**config.mk**
```make
export PLATFORM = asap7
export DESIGN_NAME = ssp_apb_sequencer
export DESIGN_NICKNAME = d
export VERILOG_FILES = /design/src/rtl/ssp_apb_sequencer.sv
export SDC_FILE = /design/constraint.sdc
export NUM_CORES = 1
export LEC_CHECK = 0
export BUFFER_PORTS_ARGS = -buffer_cell BUFx2_ASAP7_75t_R
export CORE_MARGIN = 1
export CORE_UTILIZATION = 60
export CORNER = BC
export CTS_CLUSTER_DIAMETER = 25
export DETAILED_ROUTE_END_ITERATION = 6
export HOLD_SLACK_MARGIN = 6.0
export PLACE_DENSITY = 0.88
export SLEW_MARGIN = 15
export SYNTH_ARGS = -nofsm -noshare
export SYNTH_HDL_FRONTEND = slang
export SYNTH_SLANG_ARGS = --single-unit
```
**constraint.sdc**
```tcl
# times in ps, capacitances in fF
create_clock -name PCLK -period 620 [get_ports PCLK]
set_input_delay 62 -clock PCLK [delete_from_list [all_inputs] [get_ports PCLK]]
set_output_delay 62 -clock PCLK [all_outputs]
set_load 2 [all_outputs]
```
**src/rtl/ssp_apb_sequencer.sv**
```systemverilog
// APB master that configures a PL022-style SSP, streams a fixed-length job of
// TX words through DR while collecting RX words, then disables the port.
module ssp_apb_sequencer (
    input  logic        PCLK,
    input  logic        PRESET,
    input  logic        start,
    input  logic [15:0] cfg_cr0,
    input  logic [7:0]  cfg_cpsr,
    input  logic [7:0]  len,
    input  logic [15:0] tx_data,
    input  logic        tx_valid,
    output logic        tx_ready,
    output logic [15:0] rx_data,
    output logic        rx_valid,
    output logic        busy,
    output logic        done,
    output logic [11:2] PADDR,
    output logic        PSEL,
    output logic        PENABLE,
    output logic        PWRITE,
    output logic [15:0] PWDATA,
    input  logic [15:0] PRDATA
);

    localparam int unsigned DW = 16;
    localparam int unsigned AW = 10;
    localparam int unsigned CW = 9;

    localparam logic [AW-1:0] A_CR0  = AW'(0);
    localparam logic [AW-1:0] A_CR1  = AW'(1);
    localparam logic [AW-1:0] A_DR   = AW'(2);
    localparam logic [AW-1:0] A_SR   = AW'(3);
    localparam logic [AW-1:0] A_CPSR = AW'(4);

    localparam int unsigned SR_TFE = 0;
    localparam int unsigned SR_TNF = 1;
    localparam int unsigned SR_RNE = 2;
    localparam int unsigned SR_BSY = 4;

    typedef enum logic [3:0] {
        IDLE, CR1_OFF, CR0, CPSR, CR1_ON, POLL, RD_DR, WR_DR, CR1_END, DONE
    } state_t;

    state_t        state;
    state_t        nxt;
    logic [DW-1:0] cr0_q;
    logic [7:0]    cpsr_q;
    logic [7:0]    len_q;
    logic [CW-1:0] len_w;
    logic [CW-1:0] tx_cnt;
    logic [CW-1:0] rx_cnt;
    logic [AW-1:0] nxt_addr;
    logic          nxt_write;
    logic [DW-1:0] nxt_wdata;

    assign len_w = CW'(len_q);

    // Successor of the current access state, decided at the end of its ACCESS
    // phase (PRDATA is the SR value captured on that edge while polling).
    always_comb begin
        nxt       = IDLE;
        nxt_addr  = A_CR0;
        nxt_write = 1'b0;
        nxt_wdata = '0;
        case (state)
            CR1_OFF: nxt = CR0;
            CR0:     nxt = CPSR;
            CPSR:    nxt = CR1_ON;
            CR1_ON:  nxt = POLL;
            POLL: begin
                if (PRDATA[SR_RNE] && (rx_cnt < len_w))
                    nxt = RD_DR;
                else if (PRDATA[SR_TNF] && (tx_cnt < len_w) && tx_valid)
                    nxt = WR_DR;
                else if ((tx_cnt == len_w) && (rx_cnt == len_w) &&
                         !PRDATA[SR_BSY] && PRDATA[SR_TFE])
                    nxt = CR1_END;
                else
                    nxt = POLL;
            end
            RD_DR:   nxt = POLL;
            WR_DR:   nxt = POLL;
            CR1_END: nxt = DONE;
            default: nxt = IDLE;
        endcase

        case (nxt)
            CR0:     begin nxt_addr = A_CR0;  nxt_write = 1'b1; nxt_wdata = cr0_q;            end
            CPSR:    begin nxt_addr = A_CPSR; nxt_write = 1'b1; nxt_wdata = {8'h00, cpsr_q};  end
            CR1_ON:  begin nxt_addr = A_CR1;  nxt_write = 1'b1; nxt_wdata = DW'(16'h0002);    end
            POLL:    begin nxt_addr = A_SR;   nxt_write = 1'b0;                               end
            RD_DR:   begin nxt_addr = A_DR;   nxt_write = 1'b0;                               end
            WR_DR:   begin nxt_addr = A_DR;   nxt_write = 1'b1; nxt_wdata = tx_data;          end
            CR1_END: begin nxt_addr = A_CR1;  nxt_write = 1'b1;                               end
            default: begin nxt_addr = A_CR0;  nxt_write = 1'b0;                               end
        endcase
    end

    // Sequencer: each access state spends one SETUP and one ACCESS cycle; the
    // next SETUP is launched on the same edge that ends the ACCESS.
    always_ff @(posedge PCLK) begin
        if (PRESET) begin
            state    <= IDLE;
            cr0_q    <= '0;
            cpsr_q   <= '0;
            len_q    <= '0;
            tx_cnt   <= '0;
            rx_cnt   <= '0;
            PSEL     <= 1'b0;
            PENABLE  <= 1'b0;
            PWRITE   <= 1'b0;
            PADDR    <= '0;
            PWDATA   <= '0;
            tx_ready <= 1'b0;
            rx_valid <= 1'b0;
            rx_data  <= '0;
            busy     <= 1'b0;
            done     <= 1'b0;
        end else begin
            rx_valid <= 1'b0;
            done     <= 1'b0;
            tx_ready <= 1'b0;
            case (state)
                IDLE: begin
                    busy <= 1'b0;
                    if (start) begin
                        busy <= 1'b1;
                        if (len != 8'd0) begin
                            cr0_q   <= cfg_cr0;
                            cpsr_q  <= cfg_cpsr;
                            len_q   <= len;
                            tx_cnt  <= '0;
                            rx_cnt  <= '0;
                            state   <= CR1_OFF;
                            PSEL    <= 1'b1;
                            PENABLE <= 1'b0;
                            PADDR   <= A_CR1;
                            PWRITE  <= 1'b1;
                            PWDATA  <= '0;
                        end else begin
                            state <= DONE;
                            done  <= 1'b1;
                        end
                    end
                end
                DONE: begin
                    state <= IDLE;
                    busy  <= 1'b0;
                end
                default: begin
                    if (!PENABLE) begin
                        PENABLE  <= 1'b1;
                        tx_ready <= (state == WR_DR);
                    end else begin
                        if (state == RD_DR) begin
                            rx_data  <= PRDATA;
                            rx_valid <= 1'b1;
                            rx_cnt   <= rx_cnt + CW'(1);
                        end
                        if (state == WR_DR)
                            tx_cnt <= tx_cnt + CW'(1);
                        state   <= nxt;
                        PENABLE <= 1'b0;
                        if (nxt == DONE) begin
                            PSEL   <= 1'b0;
                            PADDR  <= '0;
                            PWRITE <= 1'b0;
                            PWDATA <= '0;
                            done   <= 1'b1;
                        end else begin
                            PSEL   <= 1'b1;
                            PADDR  <= nxt_addr;
                            PWRITE <= nxt_write;
                            PWDATA <= nxt_wdata;
                        end
                    end
                end
            endcase
        end
    end

endmodule
```
; ---- Word level (Yosys, flattened, before mapping)
; Index checks and enable logic that the tools add are counted.
[classes]
addsub = 2
order_cmp = 2
n_eq_ne = 21
muxes = 49
n_bitwise = 3
reduce_logical = 28
[op_table]
columns = cell, count
row1 = two-way mux 16 bit, 4
row2 = one-hot mux 16 bit (4 select lines), 1
row3 = two-way mux 9 bit, 6
row4 = two-way mux 10 bit, 4
row5 = one-hot mux 9 bit (2 select lines), 2
row6 = "equality test 4 x 3 -> 1 bit, second input constant", 8
row7 = one-hot mux 16 bit (2 select lines), 1
row8 = two-way mux 4 bit, 6
row9 = one-hot mux 4 bit (6 select lines), 1
row10 = one-hot mux 10 bit (2 select lines), 1
row11 = "adder 9 x 1 -> 9 bit, second input constant", 2
row12 = equality test 9 x 8 -> 1 bit, 2
row13 = less-than comparator 9 x 8 -> 1 bit, 2
row14 = "equality test 4 x 2 -> 1 bit, second input constant", 4
row15 = "equality test 4 bit, second input constant", 4
row16 = two-way mux 1 bit, 16
row17 = one-hot mux 3 bit (4 select lines), 1
row18 = one-hot mux 1 bit (2 select lines), 5
row19 = AND reduction 5 bit, 2
row20 = AND reduction 3 bit, 3
row21 = one-hot mux 4 bit (2 select lines), 1
row22 = nonzero test 2 bit, 4
row23 = nonzero test 8 bit, 1
row24 = OR reduction 4 bit, 2
row25 = 12 further kinds, 22
[word_totals]
ff_bits = 103
output_inout_bits = 49
word_cells = 121

; ---- Longest topological paths before layout
; Gate-level depths: netlist (run 1).
[logic_depth]
word_depth = 14
mapped_depth = 10

; ---- Worst setup path after synthesis (run 1)
; Ideal clock, no wire load.
[synth_path]
kind = input to register
startpoint = input port len[7]
endpoint = register PWDATA[7]
setup_time_ps = 15.0
arrival_ps = 251.9
required_ps = 605.0
slack_ps = 353.0
path_stages = 9
path_cell_list = OR4x1 -> NOR2x1 -> NAND2x1 -> OA211x2 -> BUFx2 -> BUFx2 -> BUFx2 -> NAND2x1 -> OA21x2
[synth_between]
elab_chain_cells = 3
[synth_rtl]
columns = element, line
row1 = start: declaration, 9  ; input logic [7:0] len,
row2 = nonzero test 8 bit, 128  ; if (len != 8'd0) begin
row3 = inequality test 2 bit (no line), n/a
row4 = AND reduction 4 bit (no line), n/a
row5 = end signal: assignment, 174  ; PWDATA <= nxt_wdata;
row6 = end: declaration, 21  ; output logic [15:0] PWDATA,
; Every way passes these cells.
; A chain may end at the register's enable or synchronous reset.

; ---- Final worst setup path (run 1)
[layout_path]
startpoint = register state[0]
endpoint = register rx_cnt[8]
[layout_between]
elab_chain_cells = 3
word_cells_on_any_way = 10
classes_between = eq/ne: 4 / mux: 1 / bitwise: 1 / reduce/logical: 4
[layout_rtl]
columns = element, line
row1 = start: declaration, 44  ; state_t state;
row2 = start signal: assignment, 162  ; state <= nxt;
row3 = "equality test 4 x 3 -> 1 bit, or another cell as far along", 155  ; if (state == RD_DR) begin
row4 = "nonzero test 2 bit (no line), or another cell as far along", n/a
row5 = AND reduction 5 bit (no line), n/a
row6 = end signal: assignment, 158  ; rx_cnt <= rx_cnt + CW'(1);
row7 = end: declaration, 51  ; logic [CW-1:0] rx_cnt;
; Several ways; a longest one is shown, not always the timed one.

==> results.json, run 1 <==
{
  "ys_seq_area_frac": 0.394,
  "ctsHoldBuffers": 0,
  "port_buffers": 109,
  "synth_top_cell_area_share": 0.394,
  "grt_usage": 0.103,
  "start_kind": "flop",
  "synth_cell_type_count": 37,
  "diodes": 0,
  "synth_common_cells": "DFFHQNx1, NAND2x1, INVx1",
  "grt_overflow": 0,
  "gp_congestion": 0.565,
  "place_inst": 704,
  "leakagePower_nw": 49.0,
  "synthArstFlopShare": 0,
  "dp_hpwl_mm": 1.02,
  "clock_path_buffers": 2,
  "worst-path-max-fanout": 35,
  "grt_pass1_wl_mm": 2.26,
  "synth-seq-cells": 96,
  "hold_class": "input port to flop",
  "p_per_area_nw_per_um2": 12100,
  "synth_top_flop_cell": "DFFHQNx1",
  "drtPass1Iterations": 4,
  "routed.top_layer": "M5",
  "ir_worst_vdd_uv": 6060,
  "path_clk_slew_ps": 20,
  "finalNetCount": 705,
  "ys_warn_count": 1,
  "die_w_um": 12.9,
  "avgSynthCellArea_um2": 0.128,
  "fin_util": 0.701,
  "fillers": 540,
  "dr_wl_m3_um": 672,
  "root_buffer": "BUFx4",
  "fin_worst_skew_ps": 3.46,
  "multi_input_area_um2": 36.3,
  "wl_per_cell_um": 1.95,
  "rsz0062_at_grt": "false",
  "worstSetupPathType": "flop to flop",
  "cts-buffers-inserted": 9,
  "finish.instance_area_um2": 79.7,
  "synth_area_leader_cell": "DFFHQNx1",
  "synthMostInstantiatedCell": "DFFHQNx1",
  "max_slew_margin": 0.195,
  "drv_slew": 0,
  "final_cells": 720,
  "postPlaceCellArea_um2": 78.0,
  "setup_tns_ps": 0,
  "grt_max_degree": 65,
  "drive_above_1_share": 0.421,
  "post_cts_resized": 0,
  "routed_wl_mm": 1.40,
  "status": "completed",
  "grt_pass1_vias": 4908,
  "hold_violations": 0,
  "postRouteAntennaNets": 0,
  "die-height_um": 12.9,
  "setup_viol": 0,
  "cts_setup_buffers": 0,
  "coreArea_um2": 114,
  "period_minus_slack_ps": 378,
  "max_clock_freq_ghz": 2.64,
  "clk_latency_ps": 48,
  "cts_tree": "built",
  "worstSetupEndpointType": "flop",
  "cts.htree.levels": 3,
  "required_ps": 660,
  "cap_violations": 0,
  "clock-sinks": 96,
  "ys_top_cells_by_area": "DFFHQNx1, NAND2x1, OA211x2, OA21x2, INVx1",
  "floorplan.initialDensity": 0.624,
  "max_slew.worst_pin.slew_ps": 258,
  "synthesis.instances": 556,
  "ios": 117,
  "num_vias": 5208,
  "critPathArrivalTime_ps": 418,
  "rows": 39,
  "drt_iter0_drc": 114,
  "seq_area_um2": 28.0,
  "wl_m2_um": 514,
  "synth.cell_area_um2": 71.0,
  "routed-wl-m4_um": 169,
  "viasPerCell": 7.23,
  "drc_errors": 0,
  "die-area_um2": 166,
  "fin_crit_sh": 0.610,
  "area_growth_syn_to_layout_pct": 12.2
}
==> state kept, by name, indices dropped and copies added, names as in the netlist <==
name and cells:
len_q 8, rx_cnt 9, PADDR 3, tx_ready 1, state 4, done 1, tx_cnt 9, PSEL 1
PENABLE 1, cpsr_q 8, rx_valid 1, rx_data 16, PWDATA 16, busy 1, cr0_q 16, PWRITE 1
==> worst max-delay path, cell delays in order (launching register included) <==
cell      delay, ps
DFFHQNx1         62
NAND2x2          14
OR4x1           100
AO221x1          57
OR4x1            40
OR4x1            35
OR2x2            22
XNOR2x1          10
AND2x4           15
==> per-layer routing <==
layer | vias to the layer above | GRT usage
M4 | 61 | 0.0384
M3 | 360 | 0.202
M5 | 0 | 0.0332
M6 | 0 | 0
M2 | 2731 | 0.229
M7 | - | 0
M1 | 2056 | -
==> report_power, final <==
group	total, W	internal (W)	switching (W)
clock	0.000138	0.0000608	0.0000769
sequential	0.000363	0.000321	0.0000422
combinational	0.000464	0.000225	0.000239
==> cell families (layout without fill, tap and decap cells) <==
family | Yosys count | in the layout | synth area share
AO/OA/AOI/OAI | 147 | 147 | 0.240
XOR/XNOR | 16 | 16 | 0.0366
adder cells (fa/ha/maj) | 2 | 2 | 0.00370
buffers and inverters | 117 | 197 | 0.0945
flip-flops | 96 | 96 | 0.394
other | 1 | 7 | 0.000616
AND/OR/NAND/NOR | 177 | 177 | 0.230
==> worst paths after layout <==
path | startpoint | end | slack (ps) | cells past startpoint
worst max register to register | state[0]$_SDFFE_PP0P_ | rx_cnt[8]$_SDFFE_PP0P_ | 242 | 8
worst min-delay path | PRESET | PADDR[2]$_SDFFE_PP0P_ | 27 | 2
worst min register to register | PSEL$_SDFFE_PP0P_ | PSEL$_SDFFE_PP0P_ | 42 | 1
worst max-delay path | state[0]$_SDFFE_PP0P_ | rx_cnt[8]$_SDFFE_PP0P_ | 242 | 8
==> metrics by stage <==
stage | hold WS, ps | power, W | setup WS (ps)
finish | 27.2 | 0.000965 | 242
global route | 25.6 | 0.000994 | 235
CTS | 27.0 | 0.000962 | 249
detailed placement | 40.4 | 0.000831 | 248
global placement | 40.5 | 0.000825 | 254
floorplan | 39.1 | 0.000776 | 353
==> final cells by class <==
class / count / area share
Tie cell: 7 / 0.00384
Inverter: 71 / 0.0390
Sequential cell: 96 / 0.351
Timing Repair Buffer: 110 / 0.101
Tap cell: 78 / 0.0285
Multi-Input combinational cell: 342 / 0.455
Clock buffer: 15 / 0.0201
Clock inverter: 1 / 0.00128
==> cell usage in the layout (no fill, tap or decap), drive strengths merged, types with 4 or more instances in the layout <==
master,synthesis,final
NOR2,8,8
BUF,46,125
XOR2,8,8
AND3,15,15
OAI21,14,14
OR3,13,13
NAND2,77,77
DFFHQN,96,96
OR5,4,4
XNOR2,8,8
INV,71,72
AO21,17,17
OR4,10,10
AO22,6,6
TIELO,1,7
OA211,55,55
OA22,8,8
OA21,31,31
AND5,7,7
AND2,18,18
AND4,13,13
OR2,11,11
Power figures use the tool's default switching activity.
==> run 2: changes to the inputs <==
CORE_UTILIZATION = 56   (was 60)
PLACE_DENSITY = 0.83   (was 0.88)
clock period = 355 ps   (was 620 ps; I/O delays follow)
==> run 2 against run 1 <==
Effect of this change:
- first-iteration DRC count rose by 39%
- cell count is 8.9% higher
- register-to-register slack got worse by 180 ps
- clock skew grew 0.44 ps
- largest cell class unchanged
==> results.json, run 2 (synthesized netlist as in run 1, its figures left out) <==
{
  "status": "completed",
  "worst-path-max-fanout": 20,
  "port_buffers": 109,
  "area_growth_syn_to_layout_pct": 19.3,
  "grt_overflow": 0,
  "hold_violations": 0,
  "grt_usage": 0.103,
  "cp_slowest_cell": "DFFHQNx1",
  "die_w_um": 13.3,
  "slowest_delay_ps": 61,
  "r2r_setup_slack_ps": 64,
  "final_cells": 784,
  "timing.rr.end": "PWDATA[9]$_SDFFE_PP0P_",
  "clock-sinks": 96,
  "fin_crit_sh": 0.821,
  "required_ps": 397,
  "crit_family": "simple AND/OR/NAND/NOR gates",
  "period_minus_slack_ps": 291,
  "drtPass1Iterations": 4,
  "timing.rr.start": "state[0]$_SDFFE_PP0P_",
  "post-place-ws_ps": 64.7,
  "finalNetCount": 765,
  "hold_depth": 3,
  "path_clk_slew_ps": 22,
  "crit_start": "state[0]$_SDFFE_PP0P_",
  "die-area_um2": 176,
  "num_vias": 5562,
  "root_buffer": "BUFx4",
  "viasPerCell": 7.09,
  "drv_slew": 0,
  "place_inst": 713,
  "p_per_area_nw_per_um2": 20400,
  "finish.instance_area_um2": 84.7,
  "fin_util": 0.681,
  "crit_path_cell_trace": "INVx1 > AND2x2 > AND3x1 > AND3x1 > AND3x1 > OR3x1 > AND5x1 > AO21x1",
  "start_kind": "flop",
  "max_slew.worst_pin.slew_ps": 159,
  "cts_setup_buffers": 0,
  "ir_worst_vdd_uv": 11100,
  "final_cell_mix": "BUFx2, DFFHQNx1, NAND2x1",
  "die-height_um": 13.3,
  "wl_per_cell_um": 1.92,
  "setup_viol": 0,
  "worstSetupEndpoint": "PWDATA[9]$_SDFFE_PP0P_",
  "routed_wl_mm": 1.50,
  "coreArea_um2": 124,
  "fin_worst_skew_ps": 3.90,
  "grt_pass1_wl_mm": 2.39,
  "worst-path-buf-inv": 1,
  "dp_hpwl_mm": 1.07,
  "cap_violations": 0,
  "post_cts_resized": 0,
  "cts_tree": "built",
  "crit_cells": 8,
  "hold_class": "input port to flop",
  "critPathArrivalTime_ps": 333,
  "max_clock_freq_ghz": 3.43,
  "r2r_cells": 8,
  "worst_path_most_repeated_cell": "AND3x1",
  "worstSetupEndpointType": "flop",
  "clk_latency_ps": 50,
  "drc_errors": 0,
  "seq_area_um2": 28.0,
  "drive_above_1_share": 0.470,
  "gp_congestion": 0.594,
  "final_common_cell": "BUFx2",
  "grt_max_degree": 39,
  "floorplan.initialDensity": 0.571,
  "setup_tns_ps": 0,
  "diodes": 0,
  "max_slew_margin": 0.503,
  "leakagePower_nw": 52.4,
  "top_regs": "PWDATA: 16 flops, cr0_q: 16 flops, rx_data: 16 flops",
  "fin_ws_ps": 63.7,
  "cts-buffers-inserted": 9,
  "cts.htree.levels": 3,
  "ios": 117,
  "postRouteAntennaNets": 0,
  "grt_pass1_vias": 5157,
  "postPlaceCellArea_um2": 78.6,
  "rsz0062_at_grt": "false",
  "drt_iter0_drc": 158,
  "clock_path_buffers": 2,
  "fillers": 577,
  "rows": 41,
  "worstSetupPathType": "flop to flop",
  "multi_input_area_um2": 36.3
}
run 2: cell count changes in the layout (fill, tap and decap cells not counted), sizes merged:
cell and delta:
INV +3, BUF +57
run 2: area by class of cell:
cell class | count | share of cell area
flip-flops and latches | 96 | 0.331
inverters | 71 | 0.0367
multi-input cells | 342 | 0.428
well taps | 82 | 0.0282
repair buffers | 170 | 0.148
tie cells | 7 | 0.00362
clock buffers | 12 | 0.0201
clock inverters | 4 | 0.00448
run 2: through the flow:
stage                     hold slack, ps  power [W]
after floorplan                     39.1    0.00135
after global placement              40.6    0.00143
after detailed placement            40.4    0.00144
after CTS                           6.10    0.00172
after global routing                6.06    0.00177
final                               8.36    0.00172
run 2: what timing repair did:
action | CTS | global route
hold buffers | 45 | 10
setup endpoints to repair | 0 | 0
hold endpoints to repair | 50 | 10
run 2: layer usage:
| metal | GRT usage | wire [um] |
|---|---|---|
| M6 | 0 | 0 |
| M7 | 0 | 0 |
| M4 | 0.0396 | 165 |
| M5 | 0.0308 | 52 |
| M3 | 0.198 | 711 |
| M2 | 0.237 | 574 |
run 2: worst min-delay path by stage:
| stage | from | slack (ps) | end |
|---|---|---|---|
| 4_1_cts | len[2] | 6 | len_q[2]$_SDFFE_PP0P_ |
| 6_report | tx_data[1] | 8 | PWDATA[1]$_SDFFE_PP0P_ |
| 3_5_place_dp | PSEL$_SDFFE_PP0P_ | 40 | PSEL$_SDFFE_PP0P_ |
| 5_1_grt | tx_data[1] | 6 | PWDATA[1]$_SDFFE_PP0P_ |
| 2_1_floorplan | PSEL$_SDFFE_PP0P_ | 39 | PSEL$_SDFFE_PP0P_ |
| 3_3_place_gp | PSEL$_SDFFE_PP0P_ | 41 | PSEL$_SDFFE_PP0P_ |
run 2: worst reg2reg max path, delay by kind of cell, from the launching register on:
family | cells | stage delay, ps
AOI/OAI and AO/OA | 1 | 13
and+or+nand+nor | 6 | 184
DFF | 1 | 61
buffers and inverters | 1 | 25
run 2: power breakdown:
part           switching (W)  internal (W)
clock network       0.000147      0.000132
logic               0.000431      0.000384
registers          0.0000702      0.000560
==> run 3: changes to the inputs <==
CORE_UTILIZATION = 50   (was 56)
PLACE_DENSITY = 0.79   (was 0.83)
clock period = 236 ps   (was 355 ps; I/O delays follow)
==> run 3 against run 2 <==
Effect of this change:
- the run now ends with setup timing unresolved
- first-iteration DRC count increased by 11%
- global-route usage is 0.72 points higher
- fmax increased by 20%
- sequential share of layout area is 3.8 points lower
- count of clock-buffer cells in the layout stayed put
- die area up 10%
- critical path depth up 1
- non-clock buffer count is 133 higher
- worst hold slack worse by 0.21 ps
- cell count rose by 17%
- clock skew grew 0.47 ps
- combinational power grew 79%
- critical path type unchanged
- critical endpoint is now PWDATA[12]$_SDFFE_PP0P_
==> results.json, run 3 (synthesized netlist as in run 1, its figures left out) <==
{
  "postPlaceCellArea_um2": 84.6,
  "fin_crit_sh": 1.03,
  "internal_power_w": 0.00178,
  "drive_above_1_share": 0.570,
  "fin_ws_ps": -6.85,
  "top_regs": "PWDATA: 16 flops, cr0_q: 16 flops, rx_data: 16 flops",
  "clockPowerShare": 0.149,
  "p_seq_frac": 0.335,
  "switching_share": 0.370,
  "slowest_delay_ps": 47,
  "worst-path-buf-inv": 2,
  "rsz0062_at_grt": "true",
  "coreArea_um2": 138,
  "finalNetCount": 898,
  "comb_power_share": 0.517,
  "hold_violations": 0,
  "seq_area_um2": 28.1,
  "post-place-ws_ps": -7.11,
  "final_cell_mix": "BUFx2, DFFHQNx1, NAND2x1",
  "start_kind": "flop",
  "final_common_cell": "BUFx2",
  "grt_usage": 0.110,
  "die_w_um": 13.9,
  "hold_slack_ps": 8.15,
  "violations": "setup timing",
  "worst_path_most_repeated_cell": "OR5x1",
  "num_vias": 6140,
  "cap_violations": 0,
  "drv_slew": 0,
  "final_cells": 921,
  "viasPerCell": 6.67,
  "dp_hpwl_mm": 1.17,
  "crit_start": "len_q[2]$_SDFFE_PP0P_",
  "floorplan.initialDensity": 0.515,
  "diodes": 0,
  "clk_latency_ps": 51,
  "cts_tree": "built",
  "multi_input_area_um2": 36.4,
  "grt_overflow": 0,
  "postRouteAntennaNets": 0,
  "fin_util": 0.698,
  "ios": 117,
  "fin_worst_skew_ps": 4.37,
  "rows": 43,
  "routed_wl_mm": 1.73,
  "setup_viol": 20,
  "cp_slowest_cell": "DFFHQNx1",
  "die-area_um2": 194,
  "drc_errors": 0,
  "clock-sinks": 96,
  "ir_worst_vdd_uv": 9270,
  "grt_max_degree": 60,
  "drtPass1Iterations": 3,
  "worst-path-max-fanout": 8,
  "root_buffer": "BUFx4",
  "die-height_um": 13.9,
  "cts-buffers-inserted": 9,
  "hold_class": "input port to flop",
  "critPathArrivalTime_ps": 292,
  "wl_per_cell_um": 1.87,
  "worstSetupEndpointType": "flop",
  "finish.instance_area_um2": 96.2,
  "max_slew_margin": 0.697,
  "crit_family": "simple AND/OR/NAND/NOR gates",
  "grt_pass1_wl_mm": 2.76,
  "status": "finished with violations",
  "clock_path_buffers": 2,
  "leakagePower_nw": 64.3,
  "timing.rr.start": "len_q[2]$_SDFFE_PP0P_",
  "cts.htree.levels": 3,
  "min_from": "tx_data[10]",
  "area_growth_syn_to_layout_pct": 35.5,
  "max_clock_freq_ghz": 4.12,
  "max_slew.worst_pin.slew_ps": 97.0,
  "gp_congestion": 0.613,
  "worstSetupPathType": "flop to flop",
  "drt_iter0_drc": 176,
  "p_sw_w": 0.00104,
  "path_clk_slew_ps": 22,
  "required_ps": 285,
  "port_buffers": 109,
  "crit_path_cell_trace": "BUFx3 > AO22x1 > OR5x1 > OR5x1 > AND2x2 > AO21x2 > BUFx6f > AND5x1 > AO21x1",
  "period_minus_slack_ps": 243,
  "p_per_area_nw_per_um2": 29300,
  "grt_pass1_vias": 5957,
  "place_inst": 778,
  "fillers": 626
}
==> run 3: cell count changes in the layout (fill, tap and decap cells not counted), sizes merged <==
cell	delta
BUF	+133
==> run 3: worst paths after layout <==
kind,to,cells after the start,slack (ps)
hold reg to reg,PSEL$_SDFFE_PP0P_,1,41
setup reg to reg,PWDATA[12]$_SDFFE_PP0P_,9,-7
setup / recovery,PWDATA[12]$_SDFFE_PP0P_,9,-7
hold / removal,PWDATA[10]$_SDFFE_PP0P_,4,8
==> run 3: power by group through the flow <==
stage	logic [W]	clock network, W	registers [W]
floorplan	0.00114	0	0.000939
global placement	0.00136	0	0.000964
detailed placement	0.00138	0	0.000965
CTS	0.00143	0.000420	0.000940
global route	0.00151	0.000437	0.000950
finish	0.00146	0.000419	0.000944
==> run 3: metal layers <==
layer  part of all wire  wire, um  global-route usage  vias to the layer above
M1                    -         -                   -                     2442
M2                 0.35       612               0.235                     3200
M7                    0         0                   0                        -
M5                0.042        73              0.0443                        0
M6                    0         0                   0                        0
M4                 0.11       198              0.0378                       74
M3                 0.49       841               0.221                      424
==> run 3: stage by stage <==
step	total power, W	setup TNS [ps]
floorplan	0.00207	-71.0
global placement	0.00233	-44.0
detailed placement	0.00234	-119
CTS	0.00279	-42.4
global route	0.00290	-160
finish	0.00282	-89.6
==> run 3: worst reg2reg max path, delay by kind of cell (launching register included) <==
kind                   cells  stage delay [ps]
and+or+nand+nor            4              101
AOI/OAI and AO/OA          3               57
DFF                        1               47
buffers and inverters      2               37
==> run 3: cell type report <==
class	count	area share
multi-input cells	342	0.378
flip-flops and latches	96	0.292
repair buffers	303	0.247
inverters	71	0.0327
well taps	86	0.0261
clock buffers	12	0.0173
clock inverters	4	0.00409
tie cells	7	0.00318
==> run 3: what timing repair did <==
item,CTS,global route
hold endpoints to repair,71,2
pin swaps,5,16
setup buffers,2,3
endpoints found under the setup margin,22,28
resized for setup,2,8
hold buffers,120,2
